[src/rtl/multicycle_main_control.sv]
// Main control FSM for the SOIN-RV multi-cycle RV32I core.
// Sequences fetch/decode/execute/memory/writeback, drives datapath selects and
// strobes, and handshakes with a variable-latency memory via i_MemReady.
// Optional feature macro: CONTROL_TRAP_EN (illegal opcode traps instead of
// retiring as a NOP).
module multicycle_main_control #(
  parameter int unsigned STALL_CNT_W = 16
) (
  input  logic                   i_clk,
  input  logic                   i_rst,
  input  logic [6:0]             i_Opcode,
  input  logic [2:0]             i_Funct3,
  input  logic                   i_Zero,
  input  logic                   i_Lt,
  input  logic                   i_Ltu,
  input  logic                   i_MemReady,
  output logic [1:0]             o_ALUOp,
  output logic                   o_Funct7Zero,
  output logic [1:0]             o_ALUSrcA,
  output logic [1:0]             o_ALUSrcB,
  output logic [1:0]             o_ResultSrc,
  output logic                   o_AdrSrc,
  output logic                   o_MemRead,
  output logic                   o_MemWrite,
  output logic                   o_IRWrite,
  output logic                   o_PCWrite,
  output logic                   o_RegWrite,
  output logic                   o_Retire,
  output logic                   o_Illegal,
  output logic [STALL_CNT_W-1:0] o_StallCnt
);

  localparam logic [6:0] OpLoad   = 7'b0000011;
  localparam logic [6:0] OpStore  = 7'b0100011;
  localparam logic [6:0] OpAluR   = 7'b0110011;
  localparam logic [6:0] OpAluI   = 7'b0010011;
  localparam logic [6:0] OpBranch = 7'b1100011;
  localparam logic [6:0] OpJal    = 7'b1101111;
  localparam logic [6:0] OpJalr   = 7'b1100111;
  localparam logic [6:0] OpLui    = 7'b0110111;

  typedef enum logic [3:0] {
    StFetch,
    StDecode,
    StMemAddr,
    StMemRead,
    StMemWb,
    StMemWrite,
    StExecR,
    StExecI,
    StAluWb,
    StBranch,
    StJal,
    StJalr,
    StJalr2,
    StLui
`ifdef CONTROL_TRAP_EN
    , StTrap
`endif
  } state_e;

  state_e                 state_q, state_d;
  logic [STALL_CNT_W-1:0] stall_q, stall_d;
  logic                   opcode_legal;
  logic                   branch_taken;

  // Opcode is recognised by the decode dispatch.
  always_comb begin
    opcode_legal = i_Opcode inside {OpLoad, OpStore, OpAluR, OpAluI, OpBranch, OpJal, OpJalr,
                                    OpLui};
  end

  // Branch condition from ALU flags; funct3 010/011 have no branch meaning.
  always_comb begin
    branch_taken = 1'b0;
    case (i_Funct3)
      3'b000:  branch_taken = i_Zero;
      3'b001:  branch_taken = ~i_Zero;
      3'b100:  branch_taken = i_Lt;
      3'b101:  branch_taken = ~i_Lt;
      3'b110:  branch_taken = i_Ltu;
      3'b111:  branch_taken = ~i_Ltu;
      default: branch_taken = 1'b0;
    endcase
  end

  // Next-state dispatch.
  always_comb begin
    state_d = state_q;
    case (state_q)
      StFetch:    if (i_MemReady) state_d = StDecode;
      StDecode: begin
        case (i_Opcode)
          OpLoad, OpStore: state_d = StMemAddr;
          OpAluR:          state_d = StExecR;
          OpAluI:          state_d = StExecI;
          OpBranch:        state_d = StBranch;
          OpJal:           state_d = StJal;
          OpJalr:          state_d = StJalr;
          OpLui:           state_d = StLui;
`ifdef CONTROL_TRAP_EN
          default:         state_d = StTrap;
`else
          default:         state_d = StFetch;
`endif
        endcase
      end
      // Opcode bit 5 separates store (0100011) from load (0000011).
      StMemAddr:  state_d = i_Opcode[5] ? StMemWrite : StMemRead;
      StMemRead:  if (i_MemReady) state_d = StMemWb;
      StMemWb:    state_d = StFetch;
      StMemWrite: if (i_MemReady) state_d = StFetch;
      StExecR:    state_d = StAluWb;
      StExecI:    state_d = StAluWb;
      StAluWb:    state_d = StFetch;
      StBranch:   state_d = StFetch;
      StJal:      state_d = StAluWb;
      StJalr:     state_d = StJalr2;
      StJalr2:    state_d = StFetch;
      StLui:      state_d = StAluWb;
`ifdef CONTROL_TRAP_EN
      StTrap:     state_d = StTrap;
`endif
      default:    state_d = StFetch;
    endcase
  end

  // Saturating count of cycles spent waiting on memory.
  always_comb begin
    stall_d = stall_q;
    if ((state_q == StFetch || state_q == StMemRead || state_q == StMemWrite) && !i_MemReady &&
        stall_q != {STALL_CNT_W{1'b1}}) begin
      stall_d = stall_q + STALL_CNT_W'(1);
    end
  end

  // State and stall counter registers.
  always_ff @(posedge i_clk or posedge i_rst) begin
    if (i_rst) begin
      state_q <= StFetch;
      stall_q <= '0;
    end else begin
      state_q <= state_d;
      stall_q <= stall_d;
    end
  end

`ifdef CONTROL_TRAP_EN
  logic illegal_q;

  // Sticky illegal flag, set on the transition into the trap state.
  always_ff @(posedge i_clk or posedge i_rst) begin
    if (i_rst) begin
      illegal_q <= 1'b0;
    end else if (state_q == StDecode && !opcode_legal) begin
      illegal_q <= 1'b1;
    end
  end

  assign o_Illegal = illegal_q;
`else
  assign o_Illegal = 1'b0;
`endif

  assign o_StallCnt = stall_q;

  // Moore decode of selects/strobes; reset forces everything low immediately.
  always_comb begin
    o_ALUOp      = 2'b00;
    o_Funct7Zero = 1'b0;
    o_ALUSrcA    = 2'b00;
    o_ALUSrcB    = 2'b00;
    o_ResultSrc  = 2'b00;
    o_AdrSrc     = 1'b0;
    o_MemRead    = 1'b0;
    o_MemWrite   = 1'b0;
    o_IRWrite    = 1'b0;
    o_PCWrite    = 1'b0;
    o_RegWrite   = 1'b0;
    o_Retire     = 1'b0;
    case (state_q)
      StFetch: begin
        o_MemRead   = 1'b1;
        o_ALUSrcB   = 2'b01;
        o_ResultSrc = 2'b10;
        o_IRWrite   = i_MemReady;
        o_PCWrite   = i_MemReady;
      end
      StDecode: begin
        o_ALUSrcA = 2'b10;
        o_ALUSrcB = 2'b10;
`ifndef CONTROL_TRAP_EN
        // Unknown opcodes retire as a NOP.
        o_Retire  = ~opcode_legal;
`endif
      end
      StMemAddr: begin
        o_ALUSrcA = 2'b01;
        o_ALUSrcB = 2'b10;
      end
      StMemRead: begin
        o_AdrSrc  = 1'b1;
        o_MemRead = 1'b1;
      end
      StMemWb: begin
        o_ResultSrc = 2'b01;
        o_RegWrite  = 1'b1;
        o_Retire    = 1'b1;
      end
      StMemWrite: begin
        o_AdrSrc   = 1'b1;
        o_MemWrite = 1'b1;
        o_Retire   = i_MemReady;
      end
      StExecR: begin
        o_ALUSrcA = 2'b01;
        o_ALUOp   = 2'b10;
      end
      StExecI: begin
        o_ALUSrcA    = 2'b01;
        o_ALUSrcB    = 2'b10;
        o_ALUOp      = 2'b10;
        // Shift-right-immediate needs funct7 to tell SRLI from SRAI.
        o_Funct7Zero = (i_Funct3 != 3'b101);
      end
      StAluWb: begin
        o_RegWrite = 1'b1;
        o_Retire   = 1'b1;
      end
      StBranch: begin
        o_ALUSrcA = 2'b01;
        o_ALUOp   = 2'b01;
        o_Retire  = 1'b1;
        o_PCWrite = branch_taken;
      end
      StJal: begin
        o_ALUSrcA = 2'b10;
        o_ALUSrcB = 2'b01;
        o_PCWrite = 1'b1;
      end
      StJalr: begin
        o_ALUSrcA   = 2'b01;
        o_ALUSrcB   = 2'b10;
        o_ResultSrc = 2'b10;
        o_PCWrite   = 1'b1;
      end
      StJalr2: begin
        o_ALUSrcA   = 2'b10;
        o_ALUSrcB   = 2'b01;
        o_ResultSrc = 2'b10;
        o_RegWrite  = 1'b1;
        o_Retire    = 1'b1;
      end
      StLui: begin
        o_ALUSrcA = 2'b11;
        o_ALUSrcB = 2'b10;
      end
      default: ;
    endcase
    if (i_rst) begin
      o_ALUOp      = 2'b00;
      o_Funct7Zero = 1'b0;
      o_ALUSrcA    = 2'b00;
      o_ALUSrcB    = 2'b00;
      o_ResultSrc  = 2'b00;
      o_AdrSrc     = 1'b0;
      o_MemRead    = 1'b0;
      o_MemWrite   = 1'b0;
      o_IRWrite    = 1'b0;
      o_PCWrite    = 1'b0;
      o_RegWrite   = 1'b0;
      o_Retire     = 1'b0;
    end
  end

endmodule

[config.mk]
export PLATFORM = asap7
export DESIGN_NAME = multicycle_main_control
export DESIGN_NICKNAME = d
export VERILOG_FILES = /design/src/rtl/multicycle_main_control.sv
export SDC_FILE = /design/constraint.sdc
export NUM_CORES = 1
export LEC_CHECK = 0
export BUFFER_PORTS_ARGS = -buffer_cell BUFx4_ASAP7_75t_R
export CAP_MARGIN = 10
export CORE_ASPECT_RATIO = 1.2
export CORE_MARGIN = 1
export CORE_UTILIZATION = 40
export CORNER = WC
export CTS_CLUSTER_DIAMETER = 25
export DETAILED_ROUTE_END_ITERATION = 8
export PLACE_DENSITY_LB_ADDON = 0.05
export SYNTH_ARGS = -nofsm -noshare
export SYNTH_HDL_FRONTEND = slang
export SYNTH_SLANG_ARGS = --single-unit
[constraint.sdc]
# times in ps, capacitances in fF
create_clock -name i_clk -period 890 [get_ports i_clk]
set_clock_uncertainty 10 [all_clocks]
set_input_delay 89 -clock i_clk [delete_from_list [all_inputs] [get_ports i_clk]]
set_output_delay 89 -clock i_clk [all_outputs]
set_load 2 [all_outputs]
==> impl_metrics.ini, run 1 <==
[die]
core_region_area_um2 = 59.2
dieWidth_um = 9.12
die_h_um = 10.5
num_rows = 31
floorplan.initialDensity_pct = 41.1
ios = 49
die_area_um2 = 96.2

[clock_tree]
cts_inserted_buffers = 3
clock-sinks = 20
clk_pin_slew_worst_paths_ps = 60
cts_hold_bufs = 0
clock_latency_ps = 71
root_buffer = BUFx2_ASAP7_75t_R
cts_post_setup_buffers_inserted = 0
htree_num_levels = 1
max-clock-path-buffers = 2
cts_tree = built
post_cts_resize_count = 0

[synth]
async_set_or_reset_register_ratio_after_synthesis_pct = 100
yosysSeqAreaShare_pct = 31.2
syn_area_per_cell_um2 = 0.124
combinational_family_with_the_most_area_after_synthesis = simple AND/OR/NAND/NOR gates
synth.largest_area_cell = DFFASRHQNx1_ASAP7_75t_R
ys_seq_elements = 20
yosysWarningCount = 1
synth.top_cell.area_share_pct = 31.2
post_synth_fa_ha_maj_area_fraction_pct = 0
synth-simple-area-share_pct = 30.2
synthesis.area_um2 = 24.3
synth_compound_area_share_pct = 17.3
area_share_of_xor_xnor_cells_in_the_synthesized_design_pct = 11.1
synth-main-ff-cell = DFFASRHQNx1_ASAP7_75t_R
synthCells = 197
ys_types = 35
synth_top_cells_by_area = DFFASRHQNx1_ASAP7_75t_R (31%), XNOR2x1_ASAP7_75t_R (6.5%), INVx1_ASAP7_75t_R (5.9%)

[timing]
report.final.setup_viol = 0
period_share_pct = 71.0
timing_hold_violations_final = 0
worstMarginPinSlew_ps = 250
setup_total_negative_slack_ps = 0
finalWorstPathRequiredPeriod_ps = 632
achievable-frequency_ghz = 1.58
maxSlewHeadroom_pct = 21.9
whs_ps = 60.4
rsz_0062_raised_after_global_routing = false
timing_max_transition_violations_final = 0

[power_and_ir_drop]
power.density_nw_per_um2 = 3980
max-vdd-ir-drop_mv = 0.869
power.static_leakage_uw = 0.383
fin_total_pwr_uw = 124

[placement]
dp_hpwl_um = 378
io_buffer_count = 47
placed_cells = 314
post_dp_cell_area_um2 = 30.9
gpl.final_weighted_congestion = 0.542

[drt]
drtIter0Drc = 30
via_count = 1964
routedWlPerCell_um = 1.53
drt_pass1_iterations = 3
post-route-drc-count = 0
via_per_inst = 6.18
ant_nets = 0
drt-total-wl_um = 485

[grt]
total_gr_overflow = 0
groute.usage.overall_pct = 6.26
grt_start_max_net_pins = 33
number_of_global_route_vias_before_repair = 1832
grt_pass1_wl_um = 808

[status]
outcome = finished clean

[finish]
layout.cell_area.non_filler_um2 = 31.2
final_common_cell = BUFx4_ASAP7_75t_R
syn2layout_area_growth_pct = 28.3
layout_common_cells = BUFx4_ASAP7_75t_R (47), INVx1_ASAP7_75t_R (32), DFFASRHQNx1_ASAP7_75t_R (20), TIEHIx1_ASAP7_75t_R (20), AO21x1_ASAP7_75t_R (12)
layout.nets = 273
area.sequential_um2 = 7.58
final-instance-count-excl-fill = 318
num_antenna_cells = 0
multiInputGateArea_um2 = 14.2
num-fill-cells = 352
final_layout_size_suffix_gt1_share_pct = 37.9

[setup_path]
cp-start-kind = flop
critPathKind = reg2out
timing.critical_path.to_type = output port
critical_path_fanouts_max = 15
crit-reg2reg-launch = state_q[0]
ff2ff_setup_slack_ps = 316
timing.critical_path.arrival_ps = 533
worst_r2r_endpoint = o_StallCnt[10]
cp_data_required_time_ps = 791
worst-r2r-cell-count = 5

[flow_run]
number_of_max_cap_violations = 0

[worst_hold_path]
min_path_type = in2async
cells by family after synthesis:
| logic type | count (synthesis) |
|---|---|
| compound gates | 40 |
| xor+xnor | 16 |
| buf+inv | 46 |
| flops | 20 |
| other cells | 2 |
| simple gates | 73 |
power by group:
| group | switching [µW] | leakage [µW] | internal [µW] | total [µW] |
|---|---|---|---|---|
| clock | 6.83 | 0.00389 | 3.12 | 9.96 |
| sequential | 13.4 | 0.0426 | 24.0 | 37.4 |
| combinational | 32.9 | 0.337 | 43.8 | 77.0 |
synthesized netlist by cell type (all sizes together), types with 3 or more instances:
cell and n:
DFFASRHQN 20, AND2 8, AO32 3, AND4 10
AND5 3, AO21 12, BUF 12, NAND2 4
OA21 11, XNOR2 14, OR4 7, INV 34
OR5 7, OR3 11, OA211 6, NOR2 9
AND3 11, AOI21 4
flip-flops by register name (all words and copies together), names as in the netlist:
signal,cells
o_StallCnt,16
state_q,4
how the worst max path moves through the flow:
stage                       start             end  slack (ps)
global route           state_q[1]    o_ALUSrcB[1]         241
finish                 state_q[1]    o_ALUSrcB[1]         258
global placement       state_q[0]  o_StallCnt[10]         327
detailed placement     state_q[0]  o_StallCnt[10]         322
floorplan           o_StallCnt[1]   o_StallCnt[6]         413
CTS                    state_q[1]    o_ALUSrcB[1]         258
through the flow:
stage,util (%),worst slack [ps]
after floorplan,-,413
after global placement,52.3,327
after detailed placement,52.3,322
after CTS,52.7,258
after global routing,52.7,241
final,52.7,258
worst max-delay path: stages, from the launching register on:
cell and delay [ps]:
DFFASRHQNx1_ASAP7_75t_R 153, BUFx2_ASAP7_75t_R 89, XNOR2x2_ASAP7_75t_R 72, XNOR2x2_ASAP7_75t_R 41, AO21x1_ASAP7_75t_R 31, AND2x2_ASAP7_75t_R 30
BUFx4_ASAP7_75t_R 42
per-layer routing:
layer  vias up  wire length [µm]  global-route usage (%)
M1         769                 -                       -
M2        1073               189                    13.3
M3          96               248                    13.1
M4          26                28                    1.95
M5           0                19                    1.99
M6           0                 0                       0
M7           -                 0                       0
cell type report:
class,instances,share of cell area [%]
Multi-Input combinational cell,129,45.6
Sequential cell,20,24.3
Timing Repair Buffer,48,15.6
Tap cell,62,5.79
Inverter,34,4.86
Tie cell,21,2.94
Clock buffer,3,0.700
Clock inverter,1,0.233
No activity file was read; power rests on OpenSTA's default activity.
==> run 2, diff against run 1 <==
ABC_AREA = 1   (was default)
clock period = 514 ps   (was 890 ps; I/O delays follow)
==> run 2 against run 1 <==
Net effect:
- global-route usage shrank 0.31 points
- critical path type unchanged
- design area grew 15%
- synthesized area grew 14%
- power grew 39%
- final cell count grew 14%
- highest routed layer unchanged
- sequential share of layout area shrank 3.1 points
- critical path depth grew 1
- synthesized cell count grew 12%
==> impl_metrics.ini, run 2 <==
[synth]
yosysWarningCount = 1
syn_area_per_cell_um2 = 0.126
async_set_or_reset_register_ratio_after_synthesis_pct = 100
synth.largest_area_cell = DFFASRHQNx1_ASAP7_75t_R
synth.top_cell.area_share_pct = 27.2
synth_top_cells_by_area = DFFASRHQNx1_ASAP7_75t_R (27%), OAI21x1_ASAP7_75t_R (9.6%), XOR2x2_ASAP7_75t_R (6.9%)
ys_seq_elements = 20
synth.top_cells.by_count = INVx1_ASAP7_75t_R (23), OAI21x1_ASAP7_75t_R (23), NOR2x1_ASAP7_75t_R (21)
synthCells = 221
ys_types = 29
yosysSeqAreaShare_pct = 27.2
synthesis.area_um2 = 27.9
synth-main-ff-cell = DFFASRHQNx1_ASAP7_75t_R

[finish]
final_common_cell = BUFx4_ASAP7_75t_R
num-fill-cells = 407
layout.cell_area.non_filler_um2 = 35.8
syn2layout_area_growth_pct = 28.4
layout_common_cells = BUFx4_ASAP7_75t_R (47), OAI21x1_ASAP7_75t_R (23), INVx1_ASAP7_75t_R (21)
largest_register_ff_count = 16
final_layout_size_suffix_gt1_share_pct = 41.9
layout.nets = 314
num_antenna_cells = 0
final-instance-count-excl-fill = 362

[worst_hold_path]
min_path_type = in2reg
hold_path_end = state_q[0]
min_delay_path_depth = 4
min_from = i_Opcode[5]

[drt]
m4_length_um = 28
via_count = 1997
post-route-drc-count = 0
wirelength_m2_um = 172
drt-total-wl_um = 496
drtIter0Drc = 16
m3WireLength_um = 271
ant_nets = 0
drt_pass1_iterations = 4
routedWlPerCell_um = 1.37
route.top_layer_used = M5
via_per_inst = 5.52

[timing]
finalWorstPathRequiredPeriod_ps = 495
achievable-frequency_ghz = 2.02
worst_setup_margin_ps = 18.5
rsz_0062_raised_after_global_routing = false
whs_ps = 26.3
report.final.setup_viol = 0
maxSlewHeadroom_pct = 68.3
period_share_pct = 96.4
worstMarginPinSlew_ps = 101
timing_max_transition_violations_final = 0
timing_hold_violations_final = 0

[status]
outcome = finished clean

[placement]
io_buffer_count = 47
dp_hpwl_um = 425
placement.setup.worst_slack_ps = 41.3
post_dp_cell_area_um2 = 35.2
gpl.final_weighted_congestion = 0.558
placed_cells = 355

[clock_tree]
cts_tree = built
clock_latency_ps = 68
htree_num_levels = 1
root_buffer = BUFx2_ASAP7_75t_R
cts_inserted_buffers = 3
max-clock-path-buffers = 2
clk_pin_slew_worst_paths_ps = 52
clock-sinks = 20

[setup_path]
cp_slowest_cell = DFFASRHQNx1_ASAP7_75t_R
cp_data_required_time_ps = 453
critPathKind = reg2out
critPathBufInv = 4
ff2ff_setup_slack_ps = 35
worst-r2r-cell-count = 8
crit-reg2reg-launch = state_q[1]
cp_common_cell = INVx1_ASAP7_75t_R
cp_top_family = buffers and inverters
timing.critical_path.to_type = output port
max_stage_delay_ps = 119
cp-start-kind = flop
worst_r2r_endpoint = o_StallCnt[8]
timing.critical_path.arrival_ps = 434
critical_path_fanouts_max = 4
timing.critical_path.cells = BUFx2 -> INVx1 -> AND3x1 -> AO21x1 -> INVx1 -> AOI21x1 -> BUFx4

[grt]
total_gr_overflow = 0
number_of_global_route_vias_before_repair = 2008
grt_start_max_net_pins = 23
grt_pass1_wl_um = 833
groute.usage.overall_pct = 5.95

[power_and_ir_drop]
fin_total_pwr_uw = 173
power.static_leakage_uw = 0.464
max-vdd-ir-drop_mv = 1.64
power.density_nw_per_um2 = 4840

[die]
dieWidth_um = 9.62
die_area_um2 = 107
num_rows = 33
core_region_area_um2 = 67.4
ios = 49
die_h_um = 11.1
floorplan.initialDensity_pct = 41.4

[flow_run]
number_of_max_cap_violations = 0
run 2: cell types whose count changed in the layout (fill, tap and decap cells not counted), moves of 6 or more:
cell | previous run | this run
INVx1_ASAP7_75t_R | 32 | 21
OAI21x1_ASAP7_75t_R | 2 | 23
INVx2_ASAP7_75t_R | 2 | 15
OA211x2_ASAP7_75t_R | 6 | 0
NAND2x1_ASAP7_75t_R | 4 | 19
NOR2x1_ASAP7_75t_R | 9 | 20
XOR2x2_ASAP7_75t_R | 2 | 12
OR3x1_ASAP7_75t_R | 10 | 4
NAND2x2_ASAP7_75t_R | 0 | 13
AND4x1_ASAP7_75t_R | 9 | 0
XNOR2x1_ASAP7_75t_R | 9 | 0
AOI21x1_ASAP7_75t_R | 4 | 14
run 2: worst max-delay path by stage:
| stage | startpoint | end | slack (ps) | cells past startpoint |
|---|---|---|---|---|
| CTS | state_q[2] | o_Retire | -6 | 6 |
| finish | state_q[1] | o_ALUSrcA[1] | 19 | 7 |
| floorplan | state_q[0] | o_StallCnt[10] | 69 | 8 |
| detailed placement | state_q[0] | o_StallCnt[13] | 41 | 9 |
| global placement | state_q[2] | o_StallCnt[10] | 44 | 7 |
| global route | state_q[1] | o_ALUSrcA[0] | 2 | 7 |
run 2: metrics by stage:
step	setup TNS, ps	utilization (%)
6_report	0	53.1
4_1_cts	-8.20	52.8
3_5_place_dp	0	52.2
3_3_place_gp	0	52.2
5_1_grt	0	53.1
2_1_floorplan	0	-
run 2: timing repair:
action | in CTS | in global routing
gates resized for setup | 2 | 1
pin swaps | 2 | 0
setup buffers | 2 | 2
setup endpoints to repair | 5 | 6
hold buffers | 0 | 0
run 2: power breakdown:
| group | switching [µW] | internal [µW] | total, µW |
|---|---|---|---|
| clock | 10.6 | 4.74 | 15.4 |
| sequential | 7.24 | 34.1 | 41.3 |
| combinational | 65.0 | 51.0 | 116 |
run 2: layout make-up:
cell class / instances / area (µm²) / share of cell area [%]
clock buffers: 3 / 0.219 / 0.611
flip-flops and latches: 20 / 7.58 / 21.2
inverters: 40 / 2.11 / 5.91
repair buffers: 58 / 5.67 / 15.9
tie cells: 21 / 0.919 / 2.57
multi-input cells: 154 / 17.4 / 48.5
well taps: 66 / 1.92 / 5.38
run 2: per-layer routing:
metal	vias up	global-route usage (%)
M3	77	13.5
M2	1058	11.6
M4	34	1.30
M7	-	0
M6	0	0
M5	0	2.27
M1	828	-
run 2: tightest hold or removal path: cells and delay by family:
| family | cells | cell delay, ps |
|---|---|---|
| compound gates | 3 | 51 |
| buf+inv | 1 | 32 |
run 2: cells by family after synthesis:
| kind of cell | after synthesis | share of synthesized area [%] |
|---|---|---|
| AND/OR/NAND/NOR | 87 | 32.7 |
| XOR/XNOR | 13 | 7.48 |
| flip-flops | 20 | 27.2 |
| buffers and inverters | 45 | 10.4 |
| other | 2 | 0.314 |
| AO/OA/AOI/OAI | 54 | 21.9 |
==> run 3, diff against run 2 <==
PLACE_DENSITY = 0.66   (was default)
PLACE_DENSITY_LB_ADDON = default   (was 0.05)
SKIP_LAST_GASP = 1   (was default)
==> run 3 against run 2 <==
Net effect:
- final cell count increased by 1.1%
- fmax decreased by 0.29%
- worst setup slack got worse by 1.4 ps
- die area unchanged
- clock-buffer cell count unchanged
- sequential share of layout area decreased by 0.11 points
- core utilization increased by 0.28 points
- design area increased by 0.53%
- worst hold slack got worse by 16 ps
- critical path type unchanged
- critical endpoint unchanged
- largest power group unchanged
- highest routed layer unchanged
==> impl_metrics.ini, run 3 (synthesis results as in run 2) <==
[status]
outcome = finished clean

[finish]
largest_register_ff_count = 16
layout.nets = 318
syn2layout_area_growth_pct = 29.1
final-instance-count-excl-fill = 366
num_antenna_cells = 0
final_layout_size_suffix_gt1_share_pct = 42.0
layout_common_cells = BUFx4_ASAP7_75t_R (47), INVx1_ASAP7_75t_R (23), OAI21x1_ASAP7_75t_R (23), NOR2x1_ASAP7_75t_R (21)
finalCoreUtilization_pct = 53.4
final_common_cell = BUFx4_ASAP7_75t_R

[grt]
grt_pass1_wl_um = 853
grt_start_max_net_pins = 20
groute.usage.overall_pct = 6.08
total_gr_overflow = 0
number_of_global_route_vias_before_repair = 2003

[placement]
io_buffer_count = 47
dp_hpwl_um = 429
placed_cells = 356
gpl.final_weighted_congestion = 0.555

[die]
dieWidth_um = 9.62
die_area_um2 = 107
core_region_area_um2 = 67.4
ios = 49
num_rows = 33
floorplan.initialDensity_pct = 41.4
die_h_um = 11.1

[drt]
post-route-drc-count = 0
via_count = 2010
routedWlPerCell_um = 1.38
via_per_inst = 5.49
ant_nets = 0
drt-total-wl_um = 504
drtIter0Drc = 7
drt_pass1_iterations = 3

[clock_tree]
cts_tree = built
root_buffer = BUFx2_ASAP7_75t_R
htree_num_levels = 1
cts_inserted_buffers = 3
clock-sinks = 20
cts_hold_bufs = 0
max-clock-path-buffers = 2
clock_latency_ps = 68
clk_pin_slew_worst_paths_ps = 53

[setup_path]
timing.critical_path.arrival_ps = 436
critPathKind = reg2out
cp_data_required_time_ps = 453
critical_path_fanouts_max = 4
timing.critical_path.to_type = output port
cp-start-kind = flop

[timing]
period_share_pct = 96.7
timing_max_transition_violations_final = 0
worstMarginPinSlew_ps = 132
achievable-frequency_ghz = 2.01
setup_total_negative_slack_ps = 0
report.final.setup_viol = 0
finalWorstPathRequiredPeriod_ps = 497
maxSlewHeadroom_pct = 58.9
timing_hold_violations_final = 0
rsz_0062_raised_after_global_routing = false

[power_and_ir_drop]
power.static_leakage_uw = 0.469
power.density_nw_per_um2 = 4810
fin_total_pwr_uw = 173
max-vdd-ir-drop_mv = 1.63

[worst_hold_path]
min_path_type = in2async

[flow_run]
number_of_max_cap_violations = 0
[run 3: changes by cell type in the layout (fill, tap and decap cells not counted), sizes merged]
cell  previous run  this run
BUF             61        65
[run 3: where the power goes]
part | internal, µW | switching [µW] | total, µW | leakage [µW]
Sequential | 34.1 | 7.33 | 41.5 | 0.0425
Clock | 4.74 | 10.7 | 15.4 | 0.00283
Combinational | 50.8 | 64.8 | 116 | 0.423
Total | 89.6 | 82.8 | 173 | 0.469
[run 3: through the flow]
| stage | instance area [µm²] | hold slack, ps | worst slack, ps |
|---|---|---|---|
| after floorplan | 28.7 | 64.1 | 69.2 |
| after global placement | 35.2 | 71.2 | 46.8 |
| after detailed placement | 35.2 | 72.5 | 43.8 |
| after CTS | 35.7 | 7.92 | -13.0 |
| after global routing | 36.0 | 10.8 | 0.482 |
| final | 36.0 | 9.95 | 17.1 |
[run 3: timing repair]
| item | 4_1_cts | 5_1_grt |
|---|---|---|
| pin swaps | 0 | 1 |
| resized for setup | 0 | 1 |
| endpoints found under the setup margin | 5 | 2 |
| setup buffers | 4 | 3 |
[run 3: worst max-delay path, cell delays in order, from the launching register on]
cell                     delay [ps]
DFFASRHQNx1_ASAP7_75t_R         120
BUFx2_ASAP7_75t_R                51
INVx1_ASAP7_75t_R                30
AND3x2_ASAP7_75t_R               59
AO21x1_ASAP7_75t_R               35
INVx1_ASAP7_75t_R                16
AOI21x1_ASAP7_75t_R              17
BUFx4_ASAP7_75t_R                40
[run 3: final timing paths]
path	start	end	slack, ps	cells past startpoint
setup / recovery	state_q[1]	o_ALUSrcA[1]	17	7
hold / removal	i_rst	state_q[3]	10	2
setup reg to reg	state_q[2]	o_StallCnt[13]	35	9
hold reg to reg	o_StallCnt[15]	o_StallCnt[15]	71	1
max in group asynchronous	i_rst	o_StallCnt[3]	341	3
min in group i_clk	i_Opcode[5]	state_q[0]	26	4
[run 3: layer usage]
layer	routed length, µm	vias up	GRT usage [%]
M2	187	1094	12.4
M7	0	-	0
M5	20	0	1.95
M1	-	836	-
M4	31	23	1.81
M6	0	0	0
M3	264	57	13.2
[run 3: area by class of cell]
cell class                 count  area [µm²]
clock buffer                   3       0.219
fill                         383        31.4
inverter                      40        2.08
multi-input combinational    154        17.3
sequential                    20        7.58
tap                           66        1.92
tie                           21       0.919
timing repair buffer          62        5.93
